==> src/rtl/booth_mul_seq_if.sv <==
// Handshake and operand/product bundle between the datapath control and the
// Booth multiplier.
interface booth_mul_seq_if #(
    parameter int WIDTH = 32
);
    logic             start;
    logic [WIDTH-1:0] multiplicand;
    logic [WIDTH-1:0] multiplier;
    logic             busy;
    logic             done;
    logic [WIDTH-1:0] Zhigh;
    logic [WIDTH-1:0] Zlow;

    modport master (
        output start, multiplicand, multiplier,
        input  busy, done, Zhigh, Zlow
    );

    modport slave (
        input  start, multiplicand, multiplier,
        output busy, done, Zhigh, Zlow
    );
endinterface

==> src/rtl/booth_mul_seq.sv <==
// Multi-cycle signed multiplier using radix-4 Booth recoding; one bit pair per
// CALC cycle, product loaded into Zhigh/Zlow on the final iteration.
module booth_mul_seq #(
    parameter int WIDTH = 32
) (
    input  logic           Clock,
    input  logic           clear,
    booth_mul_seq_if.slave bus
);
    localparam logic [1:0] IDLE = 2'd0;
    localparam logic [1:0] CALC = 2'd1;
    localparam logic [1:0] DONE = 2'd2;

    localparam int PW    = WIDTH + 2;
    localparam int ITERS = WIDTH / 2;
    localparam int CW    = (ITERS > 1) ? $clog2(ITERS) : 1;
    localparam logic [CW-1:0] LAST = CW'(ITERS - 1);

    logic [1:0]       state;
    logic [PW-1:0]    a_ext;
    logic [PW-1:0]    p_hi;
    logic [WIDTH-1:0] p_lo;
    logic             guard;
    logic [CW-1:0]    cnt;
    logic [WIDTH-1:0] zhigh;
    logic [WIDTH-1:0] zlow;

    logic [PW-1:0]    multiple;
    logic [PW-1:0]    sum;
    logic [PW-1:0]    p_hi_nx;
    logic [WIDTH-1:0] p_lo_nx;

    // Two guard bits on the accumulator keep +/-2A of the most negative operand exact.
    always_comb begin
        multiple = '0;
        case ({p_lo[1:0], guard})
            3'b001, 3'b010: multiple = a_ext;
            3'b011:         multiple = a_ext << 1;
            3'b100:         multiple = -(a_ext << 1);
            3'b101, 3'b110: multiple = -a_ext;
            default:        multiple = '0;
        endcase
        sum     = p_hi + multiple;
        p_hi_nx = {{2{sum[PW-1]}}, sum[PW-1:2]};
        p_lo_nx = {sum[1:0], p_lo[WIDTH-1:2]};
    end

    always_ff @(posedge Clock) begin
        if (clear) begin
            state <= IDLE;
            a_ext <= '0;
            p_hi  <= '0;
            p_lo  <= '0;
            guard <= 1'b0;
            cnt   <= '0;
            zhigh <= '0;
            zlow  <= '0;
        end else begin
            case (state)
                IDLE: begin
                    if (bus.start) begin
                        a_ext <= {{2{bus.multiplicand[WIDTH-1]}}, bus.multiplicand};
                        p_hi  <= '0;
                        p_lo  <= bus.multiplier;
                        guard <= 1'b0;
                        cnt   <= '0;
                        state <= CALC;
                    end
                end
                CALC: begin
                    p_hi  <= p_hi_nx;
                    p_lo  <= p_lo_nx;
                    guard <= p_lo[1];
                    cnt   <= cnt + 1'b1;
                    if (cnt == LAST) begin
                        zhigh <= p_hi_nx[WIDTH-1:0];
                        zlow  <= p_lo_nx;
                        state <= DONE;
                    end
                end
                DONE:    state <= IDLE;
                default: state <= IDLE;
            endcase
        end
    end

    assign bus.busy  = (state == CALC) || (state == DONE);
    assign bus.done  = (state == DONE);
    assign bus.Zhigh = zhigh;
    assign bus.Zlow  = zlow;
endmodule

==> src/flat_wrapper.sv <==
// flat-port wrapper written by rule: the top's interface ports become plain ports
module booth_mul_seq_flat 
#(
    parameter int WIDTH = 32
)
  (Clock, clear, bus_start, bus_multiplicand, bus_multiplier, bus_busy, bus_done, bus_Zhigh, bus_Zlow);
  booth_mul_seq_if #(.WIDTH(WIDTH)) bus_i ();
  input  logic Clock;
  input  logic clear;
  input wire logic [$bits(bus_i.start)-1:0] bus_start;
  input wire logic [$bits(bus_i.multiplicand)-1:0] bus_multiplicand;
  input wire logic [$bits(bus_i.multiplier)-1:0] bus_multiplier;
  output wire logic [$bits(bus_i.busy)-1:0] bus_busy;
  output wire logic [$bits(bus_i.done)-1:0] bus_done;
  output wire logic [$bits(bus_i.Zhigh)-1:0] bus_Zhigh;
  output wire logic [$bits(bus_i.Zlow)-1:0] bus_Zlow;
  assign bus_i.start = bus_start;
  assign bus_i.multiplicand = bus_multiplicand;
  assign bus_i.multiplier = bus_multiplier;
  assign bus_busy = bus_i.busy;
  assign bus_done = bus_i.done;
  assign bus_Zhigh = bus_i.Zhigh;
  assign bus_Zlow = bus_i.Zlow;
  booth_mul_seq #(.WIDTH(WIDTH)) u_core (.Clock(Clock), .clear(clear), .bus(bus_i));
endmodule
==> config.mk <==
export PLATFORM = ihp-sg13g2
export DESIGN_NAME = booth_mul_seq_flat
export DESIGN_NICKNAME = d
export VERILOG_FILES = /design/src/rtl/booth_mul_seq_if.sv /design/src/rtl/booth_mul_seq.sv /design/src/flat_wrapper.sv
export SDC_FILE = /design/constraint.sdc
export NUM_CORES = 1
export LEC_CHECK = 0
export BUFFER_PORTS_ARGS = -buffer_cell sg13g2_buf_2
export CAP_MARGIN = 20
export CORE_ASPECT_RATIO = 0.7
export CORE_UTILIZATION = 45
export CTS_CLUSTER_SIZE = 6
export DETAILED_ROUTE_END_ITERATION = 6
export HOLD_SLACK_MARGIN = 0.03
export SETUP_SLACK_MARGIN = 0.05
export SLEW_MARGIN = 0
export SYNTH_ARGS = -nofsm -noshare
export SYNTH_HDL_FRONTEND = slang
export SYNTH_SLANG_ARGS = --single-unit
==> constraint.sdc <==
create_clock -name Clock -period 7.95 [get_ports Clock]
set_clock_uncertainty 0.15 [all_clocks]
set_input_delay 0.795 -clock Clock [delete_from_list [all_inputs] [get_ports Clock]]
set_output_delay 0.795 -clock Clock [all_outputs]
set_load 0.1 [all_outputs]
==> ihp-sg13g2_excerpts/config.mk <==
# From ihp-sg13g2/config.mk (excerpt)
# A value set with ?= is a default, which the design's own settings replace.
export DONT_USE_CELLS += \
sg13g2_lgcp_1 \
sg13g2_sighold \
sg13g2_slgcp_1 \
sg13g2_dfrbp_2
export IO_PLACER_V ?= Metal2
export IO_PLACER_H ?= Metal3
export CORE_MARGIN ?= 17.5
export PLACE_DENSITY ?= 0.65
export MIN_ROUTING_LAYER    ?= Metal2
export MAX_ROUTING_LAYER    ?= Metal5
==> ihp-sg13g2_excerpts/tech.lef <==
# From ihp-sg13g2/lef/sg13g2_tech.lef (excerpt)
LAYER Metal1
  TYPE ROUTING ;
  DIRECTION HORIZONTAL ;
  PITCH 0.42 ;
  WIDTH 0.16 ;
END Metal1
LAYER Metal2
  TYPE ROUTING ;
  DIRECTION VERTICAL ;
  PITCH 0.48 ;
  WIDTH 0.20 ;
END Metal2
LAYER Metal3
  TYPE ROUTING ;
  DIRECTION HORIZONTAL ;
  PITCH 0.42 ;
  WIDTH 0.20 ;
END Metal3
LAYER Metal4
  TYPE ROUTING ;
  DIRECTION VERTICAL ;
  PITCH 0.48 ;
  WIDTH 0.20 ;
END Metal4
LAYER Metal5
  TYPE ROUTING ;
  DIRECTION HORIZONTAL ;
  PITCH 0.42 ;
  WIDTH 0.20 ;
END Metal5
# From ihp-sg13g2/lef/sg13g2_stdcell.lef (excerpt)
SITE CoreSite
  CLASS CORE ;
  SIZE 0.48 BY 3.78 ;
END CoreSite
==> ihp-sg13g2_excerpts/setRC.tcl <==
# From ihp-sg13g2/setRC.tcl (excerpt)
# Resistance in kohm and capacitance in pF, per um of wire. Final timing uses extracted values instead.
set_layer_rc -layer Metal2 -resistance 2.53519E-03 -capacitance 1.69121E-04
set_layer_rc -layer Metal3 -resistance 1.54329E-03 -capacitance 1.82832E-04
set_layer_rc -layer Metal4 -resistance 6.31424E-04 -capacitance 1.66454E-04
set_layer_rc -layer Metal5 -resistance 6.84051E-04 -capacitance 8.57431E-05
set_wire_rc -signal -resistance 2.07259E-03 -capacitance 1.73072E-04
set_wire_rc -clock -resistance 2.48603E-03 -capacitance 1.44812E-04
==> ihp-sg13g2_excerpts/cells.lib <==
/* Excerpt of the cell library that the flow read, with its values unchanged. It holds, for a
   selection of cell families, the type with the most instances after synthesis (run 1). Some cells
   of the worst setup path after layout (run 1) are included. Some of that path's arcs have their
   delay table, with only the index points near the path's slews and loads. The other tables are
   samples, cut to their first index points. Everything else is left out. */
/* ihp-sg13g2/lib/sg13g2_stdcell_typ_1p20V_25C.lib */
library (sg13g2_stdcell_typ_1p20V_25C) {
  delay_model : table_lookup;
  capacitive_load_unit (1,pf);
  leakage_power_unit : "1pW";
  time_unit : "1ns";
  voltage_unit : "1V";
  input_threshold_pct_fall : 50;
  input_threshold_pct_rise : 50;
  nom_temperature : 25;
  nom_voltage : 1.2;
  output_threshold_pct_fall : 50;
  output_threshold_pct_rise : 50;
  slew_lower_threshold_pct_fall : 20;
  slew_lower_threshold_pct_rise : 20;
  slew_upper_threshold_pct_fall : 80;
  slew_upper_threshold_pct_rise : 80;
  operating_conditions (sg13g2_stdcell_typ_1p20V_25C) {
    process : 1;
    temperature : 25;
    voltage : 1.2;
  }
  lu_table_template (TIMING_DELAY_7x7ds1) {
    variable_1 : input_net_transition;
    variable_2 : total_output_net_capacitance;
  }
  power_lut_template (passive_POWER_7x1ds1) {
    variable_1 : input_transition_time;
  }
  cell (sg13g2_a21oi_1) {
    area : 9.072;
    pin (Y) {
      direction : "output";
      function : "!((A1*A2)+B1)";
      timing () {
        related_pin : "A2";
        timing_sense : negative_unate;
        timing_type : combinational;
        cell_rise (TIMING_DELAY_7x7ds1) {
          index_1 ("0.0186, 0.0966, 0.174");
          index_2 ("0.001, 0.0234");
          values ( \
            "0.0549455, 0.186451", \
            "0.0831245, 0.219637", \
            "0.100136, 0.247476" \
          );
        }
      }
    }
    pin (A1) {
      direction : "input";
      capacitance : 0.00301392;
    }
    pin (A2) {
      direction : "input";
      capacitance : 0.00304949;
    }
    pin (B1) {
      direction : "input";
      capacitance : 0.00287829;
    }
  }
  cell (sg13g2_dfrbpq_1) {
    area : 48.9888;
    cell_leakage_power : 510.516;
    pin (Q) {
      direction : "output";
      function : "IQ";
    }
    pin (CLK) {
      direction : "input";
      capacitance : 0.00276968;
      internal_power () {
        rise_power (passive_POWER_7x1ds1) {
          index_1 ("0.0186, 0.0966, 0.174");
          values ( \
            "0.0110468, 0.0106605, 0.0106869" \
          );
        }
      }
    }
    pin (D) {
      direction : "input";
      capacitance : 0.00141962;
    }
    pin (RESET_B) {
      direction : "input";
      capacitance : 0.00508666;
    }
    ff (IQ,IQN) {
      clear : "RESET_B'";
      clocked_on : "CLK";
      next_state : "D";
    }
  }
  cell (sg13g2_nand2_1) {
    area : 7.2576;
    cell_leakage_power : 81.2456;
    pin (Y) {
      direction : "output";
      function : "!(A*B)";
    }
    pin (A) {
      direction : "input";
      capacitance : 0.00288593;
    }
    pin (B) {
      direction : "input";
      capacitance : 0.00297812;
    }
  }
  cell (sg13g2_nand3_1) {
    area : 9.072;
    pin (Y) {
      direction : "output";
      function : "!(A*B*C)";
      timing () {
        related_pin : "C";
        timing_sense : negative_unate;
        timing_type : combinational;
        cell_fall (TIMING_DELAY_7x7ds1) {
          index_1 ("0.0186, 0.0966");
          index_2 ("0.001, 0.0234, 0.039");
          values ( \
            "0.0571511, 0.192513, 0.285443", \
            "0.0828929, 0.223763, 0.317191" \
          );
        }
      }
    }
    pin (A) {
      direction : "input";
      capacitance : 0.00287977;
    }
    pin (B) {
      direction : "input";
      capacitance : 0.00300949;
    }
    pin (C) {
      direction : "input";
      capacitance : 0.00297917;
    }
  }
  cell (sg13g2_nor2_1) {
    area : 7.2576;
    cell_leakage_power : 82.9235;
    pin (Y) {
      direction : "output";
      function : "!(A+B)";
    }
    pin (A) {
      direction : "input";
      capacitance : 0.00304068;
    }
    pin (B) {
      direction : "input";
      capacitance : 0.00291906;
    }
  }
  cell (sg13g2_nor4_2) {
    area : 21.7728;
    pin (Y) {
      direction : "output";
      function : "!(A+B+C+D)";
      timing () {
        related_pin : "D";
        timing_sense : negative_unate;
        timing_type : combinational;
        cell_rise (TIMING_DELAY_7x7ds1) {
          index_1 ("0.0186, 0.0966, 0.174");
          index_2 ("0.001, 0.0468");
          values ( \
            "0.0622659, 0.339914", \
            "0.0865372, 0.365531", \
            "0.10441, 0.392836" \
          );
        }
      }
    }
    pin (A) {
      direction : "input";
      capacitance : 0.00575888;
    }
    pin (B) {
      direction : "input";
      capacitance : 0.00571716;
    }
    pin (C) {
      direction : "input";
      capacitance : 0.00567206;
    }
    pin (D) {
      direction : "input";
      capacitance : 0.00553397;
    }
  }
  cell (sg13g2_or4_1) {
    area : 14.5152;
    pin (X) {
      direction : "output";
      function : "(A+B+C+D)";
      timing () {
        related_pin : "B";
        timing_sense : positive_unate;
        timing_type : combinational;
        cell_rise (TIMING_DELAY_7x7ds1) {
          index_1 ("0.0966, 0.174");
          index_2 ("0.001, 0.0234, 0.039");
          values ( \
            "0.108124, 0.176745, 0.220636", \
            "0.13646, 0.206272, 0.250108" \
          );
        }
      }
    }
    pin (A) {
      direction : "input";
      capacitance : 0.00258785;
    }
    pin (B) {
      direction : "input";
      capacitance : 0.00249715;
    }
    pin (C) {
      direction : "input";
      capacitance : 0.00246439;
    }
    pin (D) {
      direction : "input";
      capacitance : 0.00238229;
    }
  }
}
---- Cells and area after synthesis (run 1), for the excerpt's cell types ----
instances and area
  library cell                   number  area (um^2)
  nand2_1                        249     1,807.1
  nor2_1                         232     1,683.8
  dfrbpq_1                       167     8,181.1
  a21oi_1                        151     1,369.9
  nand3_1                        65      589.7
  or4_1                          13      188.7
  nor4_2                         7       152.4
  types not in the excerpt (29)  927     9,150.6
  all cells                      1,811   23,123.3

---- Slew, load and delay along the final worst setup path (run 1) ----
Extracted parasitics: loads include the wires, and delays are computed at the effective capacitance, not at the whole load.
launch
  path type ............................... register to register
  clock arrival at the launching flip-flop .. 0.3750 ns
arc by arc
  library cell  timing arc  edges         input wire delay (ns)  input transition (ns)  fanout  output load (pF)  cell delay (ns)
  dfrbpq_1      CLK to Q    rise to fall  0.0000                 0.0275                 8       0.0310            0.2302
  nor4_1        B to Y      fall to rise  0.0003                 0.1005                 8       0.0378            0.5748
  nand3_1       B to Y      rise to fall  0.0009                 0.6646                 5       0.0267            0.4260
  o21ai_1       A2 to Y     fall to rise  0.0003                 0.3165                 4       0.0159            0.2753
  a221oi_1      B1 to Y     rise to fall  0.0001                 0.2252                 1       0.0108            0.1649
  nor2_1        B to Y      fall to rise  0.0002                 0.1293                 3       0.0157            0.1642
  nor3_1        B to Y      rise to fall  0.0003                 0.1565                 2       0.0085            0.0954
  a21o_1        B1 to X     fall to fall  0.0001                 0.0842                 1       0.0051            0.1292
  nand4_1       D to Y      fall to rise  0.0001                 0.0334                 1       0.0047            0.0517
  and3_1        C to X      rise to rise  0.0000                 0.0596                 2       0.0071            0.1389
  buf_1         A to X      rise to rise  0.0001                 0.0465                 8       0.0416            0.1778
  a21o_1        A2 to X     rise to rise  0.0009                 0.1744                 3       0.0173            0.1946
  a22oi_1       A2 to Y     rise to fall  0.0002                 0.0839                 1       0.0099            0.1139
  nor4_2        D to Y      fall to rise  0.0002                 0.0843                 3       0.0118            0.1484
  or4_1         B to X      rise to rise  0.0001                 0.1616                 2       0.0086            0.1554
  nand3_1       C to Y      rise to fall  0.0001                 0.0485                 5       0.0311            0.2502
  a21oi_2       A2 to Y     fall to rise  0.0005                 0.2711                 2       0.0125            0.1499
  mux2_1        S to X      rise to fall  0.0000                 0.0992                 1       0.0049            0.1842
  a21oi_1       A2 to Y     fall to rise  0.0000                 0.0408                 1       0.0033            0.0765
end of the path
  arrival time ............................ 4.0811 ns
  required time ........................... 8.0433 ns
  setup slack ............................. 3.9623 ns

==> results of run 1 <==
## synthesized netlist by cell type (all sizes together)
library cell	instances
a21oi	155
xor2	18
nor3	57
buf	232
nand3b	8
or2	19
and2	27
a22oi	81
nor4	21
nand2b	27
or4	13
nor2b	29
xnor2	43
nand2	250
inv	80
mux2	15
nand3	65
tiehi	1
nor2	233
or3	11
nand4	30
and3	11
dfrbpq	167
and4	4
o21ai	154
a21o	19
a221oi	41
## flip-flops by register name (all words and copies together) (netlist names)
register,flops
u_core.bus.Zlow,32
u_core.guard,1
u_core.bus.Zhigh,32
u_core.p_lo,32
u_core.state,2
u_core.cnt,4
u_core.a_ext,32
u_core.p_hi,32
## path summary, 6_finish.rpt
path	slack [ps]	to	start	depth (start not counted)
min reg2reg	140	u_core.bus.Zhigh[30]	u_core.bus.Zhigh[30]	2
max	3960	u_core.p_hi[29]	u_core.a_ext[3]	18
max reg2reg	3960	u_core.p_hi[29]	u_core.a_ext[3]	18
min	140	u_core.bus.Zhigh[30]	u_core.bus.Zhigh[30]	2
## cell type report
cell class                 instances  area share (%)
clock buffer                      49           5.714
clock inverter                     7          0.1447
inverter                          80           1.654
multi-input combinational       1331           47.54
sequential                       167           31.08
tie                              167           4.604
timing repair buffer             303           9.264
## cells by family after synthesis
logic type	Yosys count	share of synthesized area (%)
simple gates	805	29.46
other cells	1	0.03139
flops	167	35.38
mux	15	1.177
xor+xnor	61	3.829
buf+inv	312	10.48
compound gates	450	19.64
## per-stage QoR
stage	utilization (%)	setup WS (ps)	instances	hold WS, ps	power, uW
after floorplan	-	4872	1977	133.7	1505
after global placement	49.51	4189	2048	137.0	1570
after detailed placement	49.51	4054	2048	141.7	1577
after CTS	52.59	4038	2104	149.3	2472
after global routing	52.59	3640	2104	163.1	2564
final	52.59	3962	2104	143.8	2468
## metal layers
layer | track usage [%] | vias up
Metal2 | 23.19 | 5772
Metal4 | 0.1605 | 4
Metal3 | 16.21 | 309
Metal1 | - | 6658
Metal5 | 0 | -
## report_power, final
| group | total [uW] | internal (uW) | switching (uW) |
|---|---|---|---|
| Combinational | 371 | 130 | 241 |
| Sequential | 1200 | 1180 | 24.0 |
| Clock | 893 | 600 | 292 |
| Total | 2470 | 1910 | 556 |
## worst max-delay path, delay by kind of cell (launching register included)
kind,cells,cell delay [ps]
and+or+nand+nor,9,2010
muxes,1,180
buffers and inverters,1,180
AOI/OAI and AO/OA,7,1100
DFF,1,230
==> metrics.txt, run 1 <==
Area contributors post-synth sg13g2_dfrbpq_1, sg13g2_nand2_1, sg13g2_nor2_1, sg13g2_o21ai_1, sg13g2_a21oi_1; Pwr per Cell Area 93.76 nW/um^2; pins over their slew limit 0; number of setup buffers added after CTS 0; cell count after synthesis 1811; CTS clock-pin slew for the worst setup and hold paths 30 ps; ordered cell list for the critical path nor4_1, nand3_1, o21ai_1, a221oi_1, nor2_1, nor3_1, a21o_1, nand4_1, and3_1, buf_1, a21o_1, a22oi_1, nor4_2, or4_1, nand3_1, a21oi_2, mux2_1, a21oi_1; mean instance size in the synthesized netlist 12.77 sq um; Storage cell area 8181 sq um; width of the die 306.0 um; maximum number of pins on one net before global-route repair 17; top-level I/O count 133; synth-to-layout area growth 13.82%; number of H-tree levels 5; post-detailed-route wirelength per cell 24.48 um; count of inserted tapcells 0; highest cell delay on the worst timing path 570 ps; Detail Route Antenna Nets 0; global-route wire length before repair 82720 um; run status finished, violations left; Placed Area 24780 sq um; clock latency at the later pin of the worst-skew pair 380 ps; Die Span Y 224.7 um; die area 68740 sq um; Arrival @ worst endpoint 4080 ps; detailed-route via count 12740; pins over their fanout limit 1; period utilisation layout 50.16%; number of instances resized during post-cts repair 0; Max rail drop VDD 7.408 mV; cell area after synthesis 23130 sq um; Worst Setup End Kind flip-flop; initial standard-cell utilization of the core 46.20%; type of the worst setup path flip-flop to flip-flop; flip-flop and latch count after synthesis 167; Max Buffers Root-to-Sink 3; area share of the leading cell type in the synthesized netlist 35.38%; standard cell core area 50050 sq um; Tightest Pin Transition 664.6 ps; number of diodes added for antenna fixing 0; most used cells in the layout excluding fill and tap cells sg13g2_nand2_1, sg13g2_nor2_1, sg13g2_buf_1; Metal3 wirelength from detailed routing 23840 um; CTS Sinks 167; fraction of final layout cells with drive strength greater than 1 9.316%; Leak Pwr 1.572 uW; RSZ-0062 raised after global routing false; final-layout setup total negative slack 0 ps; data required time of the worst path 8040 ps; antenna violations before repair 0; sequential share of the synthesized area 35.38%; DRC violations left 0; initial DRC count 705; clock tree from TritonCTS built; number of filler cells placed in the layout 3071; slowest library cell on the worst path sg13g2_nor4_1; HPWL reported at the end of detailed placement 41110 um; Achievable Freq 0.2508 GHz; highest layer used for signal routing Metal5; via count of the first global-routing pass 12870; Pre-Repair DR Iteration Count 4; violated checks fanout limit; placement row count 49; final setup fails 0; critical path launch point type flip-flop; all-layer global routing usage 9.725%; Inserted Clock Buffers 49; WL Metal2 26000 um; post-route design area 26320 sq um; most area-hungry cell type in the Yosys netlist sg13g2_dfrbpq_1; most common cell after layout, fill and taps aside sg13g2_nand2_1; total wirelength of the detailed-routed design 51510 um; number of distinct library cell variants in the gate-level netlist after synthesis 36; worst hold-check path type flip-flop to flip-flop; Port Buffer Count 132; Syn. warnings 1; final-report hold violation count 0; length of routed Metal4 wiring 1655 um; shortest period the worst path allows 3988 ps; cell at the root of the clock tree sg13g2_buf_8; gpl congestion 0.5257; residual overflow from global routing 0; area of combinational cells with multiple inputs 12510 sq um; number of max-capacitance violations reported 0; Relative slew margins 73.49%; Nets 2166; post-detailed-route via-to-cell ratio 6.057; number of hold buffers added after CTS 0; peak fanout along the critical path 8
No activity file was read; power rests on OpenSTA's default activity.
==> run 2: changes to the inputs <==
- ABC_AREA: unset -> 1
- PLACE_DENSITY: unset -> 0.68
- clock period: 7.95 -> 3.4 ns (I/O delays scaled with it)
==> metrics.txt, run 2 <==
GR Util Metal2 22.44% (was 23.19%); data required time of the worst path 3490 ps (was 8040 ps); register-to-register setup slack -260 ps (was 3960 ps); highest cell delay on the worst timing path 180 ps (was 570 ps); detailed-route via count 9414 (was 12740); fraction of Metal3 tracks used by global routing 16.04% (was 16.21%); Final Worst Setup Slack -264.8 ps (was 3962 ps); top-level I/O count 133 (unchanged); sequential share of the synthesized area 47.60% (was 35.38%); prevailing post-synth register cell sg13g2_dfrbpq_1 (unchanged); post-route design area 22980 sq um (was 26320 sq um); HPWL reported at the end of detailed placement 29690 um (was 41110 um); post-detailed-route via-to-cell ratio 5.461 (was 6.057); leading cell types by count after synthesis sg13g2_nand2_1, sg13g2_dfrbpq_1, sg13g2_a21oi_1, sg13g2_inv_1, sg13g2_o21ai_1 (was sg13g2_nand2_1, sg13g2_nor2_1, sg13g2_dfrbpq_1, sg13g2_buf_1, sg13g2_o21ai_1); count of inserted tapcells 0 (unchanged); GRT busiest layer Metal2 (unchanged); most used standard cell by instance count after synthesis sg13g2_nand2_1 (unchanged); clock tree from TritonCTS built (unchanged); worst hold-check path type input pin to flip-flop (was flip-flop to flip-flop); Leak Pwr 1.009 uW (was 1.572 uW); gpl congestion 0.4905 (was 0.5257); number of H-tree levels 5 (unchanged); final-report hold violation count 0 (unchanged); CTS Sinks 167 (unchanged); violated checks fanout limit, setup timing (was fanout limit); CTS clock-pin slew for the worst setup and hold paths 30 ps (about the same); Area contributors post-synth sg13g2_dfrbpq_1, sg13g2_nand2_1, sg13g2_a21oi_1, sg13g2_o21ai_1, sg13g2_nand3_1 (was sg13g2_dfrbpq_1, sg13g2_nand2_1, sg13g2_nor2_1, sg13g2_o21ai_1, sg13g2_a21oi_1); Pwr per Cell Area 242.0 nW/um^2 (was 93.76 nW/um^2); endpoint of the worst register-to-register path u_core.p_hi[29] (unchanged); width of the die 268.6 um (was 306.0 um); number of max-capacitance violations reported 0 (unchanged); pins over their slew limit 0 (unchanged); final setup fails 14 (was 0); Inserted Clock Buffers 49 (unchanged); startpoint of the lowest-slack hold path bus_multiplicand[1] (was u_core.bus.Zhigh[30]); DRC violations left 0 (unchanged); Worst Setup End Kind flip-flop (unchanged); most used cells in the layout excluding fill and tap cells sg13g2_buf_1, sg13g2_tiehi, sg13g2_dfrbpq_1 (was sg13g2_nand2_1, sg13g2_nor2_1, sg13g2_buf_1); area share of the leading cell type in the synthesized netlist 47.60% (was 35.38%); most area-hungry cell type in the Yosys netlist sg13g2_dfrbpq_1 (unchanged); Detail Route Antenna Nets 0 (unchanged); Hold EP u_core.a_ext[1] (was u_core.bus.Zhigh[30]); Port Buffer Count 132 (unchanged); worst setup slack before clock tree synthesis -62.65 ps (was 4054 ps); shortest period the worst path allows 3665 ps (was 3988 ps); mean instance size in the synthesized netlist 14.36 sq um (was 12.77 sq um); type of the worst setup path flip-flop to flip-flop (unchanged); cell count after synthesis 1197 (was 1811); Placed Area 19900 sq um (was 24780 sq um); global-route wire length before repair 60670 um (was 82720 um); maximum number of pins on one net before global-route repair 17 (unchanged); initial standard-cell utilization of the core 46.41% (was 46.20%); Max rail drop VDD 10.60 mV (was 7.408 mV); Worst Reg2Reg Path Length in Cells 33 (was 18); compound-gate portion of the synthesized area 18.18% (was 19.64%); number of diodes added for antenna fixing 0 (unchanged); mux contribution to synthesized area 0% (was 1.177%); Util after Layout 62.05% (was 52.59%); cell at the root of the clock tree sg13g2_buf_8 (unchanged); xor-xnor portion of the synthesized cell area 5.067% (was 3.829%); critical path launch point type flip-flop (unchanged); Pre-Repair DR Iteration Count 4 (unchanged); synth-to-layout area growth 33.68% (was 13.82%); initial DRC count 452 (was 705); final-layout setup total negative slack -2409 ps (was 0 ps); period utilisation layout 107.8% (was 50.16%); reg2reg start u_core.a_ext[0] (was u_core.a_ext[3]); Arrival @ worst endpoint 3760 ps (was 4080 ps); RSZ-0062 raised after global routing true (was false); standard cell core area 37040 sq um (was 50050 sq um); Tightest Pin Transition 304.6 ps (was 664.6 ps); post-detailed-route wirelength per cell 22.67 um (was 24.48 um); Syn. warnings 1 (unchanged); cell area after synthesis 17190 sq um (was 23130 sq um); die area 53320 sq um (was 68740 sq um); number of distinct library cell variants in the gate-level netlist after synthesis 30 (was 36); run status finished, violations left (unchanged); all-layer global routing usage 9.473% (was 9.725%); post-synthesis share of cell area spent on and, or, nand and nor gates 21.27% (was 29.46%); cell count of the worst hold path 3 (was 2); clock latency at the later pin of the worst-skew pair 370 ps (was 380 ps); peak fanout along the critical path 3 (was 8); flip-flop and latch count after synthesis 167 (unchanged); Die Span Y 198.5 um (was 224.7 um); residual overflow from global routing 0 (unchanged); via count of the first global-routing pass 9745 (was 12870); largest family of logic cells by synthesized area simple AND/OR/NAND/NOR gates (unchanged); antenna violations before repair 0 (unchanged); total wirelength of the detailed-routed design 39080 um (was 51510 um); pins over their fanout limit 1 (unchanged); Metal4 global-route usage 0.09020% (was 0.1605%); most common cell after layout, fill and taps aside sg13g2_buf_1 (was sg13g2_nand2_1); Relative slew margins 87.85% (was 73.49%); placement row count 42 (was 49); Max Buffers Root-to-Sink 3 (unchanged); Nets 1785 (was 2166); Achievable Freq 0.2729 GHz (was 0.2508 GHz); fraction of final layout cells with drive strength greater than 1 16.71% (was 9.316%); slowest library cell on the worst path sg13g2_dfrbpq_2 (was sg13g2_nor4_1); cell seen most often among critical-path stages sg13g2_nand3_1
[run 2: layer usage]
metal / wire (um) / vias to the layer above
Metal5: 0 / -
Metal4: 919 / 0
Metal3: 17670 / 208
Metal2: 20500 / 4219
Metal1: - / 4987
[run 2: worst max-delay path by stage]
stage	start	to	slack, ps	cells after the start
2_1_floorplan	u_core.a_ext[0]	u_core.p_hi[30]	-150	33
3_3_place_gp	u_core.p_lo[1]	u_core.p_hi[29]	70	38
3_5_place_dp	u_core.a_ext[1]	u_core.p_hi[29]	-60	34
4_1_cts	u_core.a_ext[0]	u_core.bus.Zhigh[30]	-10	32
5_1_grt	u_core.a_ext[0]	u_core.p_hi[29]	-530	33
6_report	u_core.a_ext[0]	u_core.p_hi[29]	-260	33
[run 2: critical path: cells and delay by family, from the launching register on]
family / cells / cell delay (ps)
simple gates: 30 / 2920
compound gates: 2 / 180
flops: 1 / 180
buf+inv: 1 / 120
[run 2: per-stage QoR]
stage / total power (uW) / hold WS (ps) / std cells
after floorplan: 3246 / 128.8 / 1363
final: 5561 / 51.76 / 1724
after global placement: 3400 / 133.4 / 1556
after detailed placement: 3411 / 137.8 / 1556
after global routing: 5748 / 30.81 / 1724
after CTS: 5533 / 31.60 / 1701
[run 2: cell type report]
cell class,count,area [sq um]
flip-flops and latches,167,8185
clock buffers,50,1511
fillers,2007,14060
inverters,126,694.9
clock inverters,7,38.10
tie cells,167,1212
multi-input cells,833,7913
repair buffers,374,3426
[run 2: cells by family (layout without fill, tap and decap cells)]
family	after synthesis	after routing
AO/OA/AOI/OAI	321	321
XOR/XNOR	60	60
buffers and inverters	196	557
flip-flops	167	167
other	1	167
AND/OR/NAND/NOR	452	452
[run 2: what timing repair did]
| action | 4_1_cts | 5_1_grt |
|---|---|---|
| hold buffers | 47 | 1 |
| resized for setup | 22 | 50 |
| endpoints found under the hold margin | 47 | 1 |
| setup buffers | 41 | 30 |
| pin swaps | 11 | 37 |
| endpoints found under the setup margin | 12 | 29 |
[run 2: where the power goes]
part | switching [uW] | internal, uW
Combinational | 399 | 265
Sequential | 51.2 | 2780
Clock | 660 | 1400
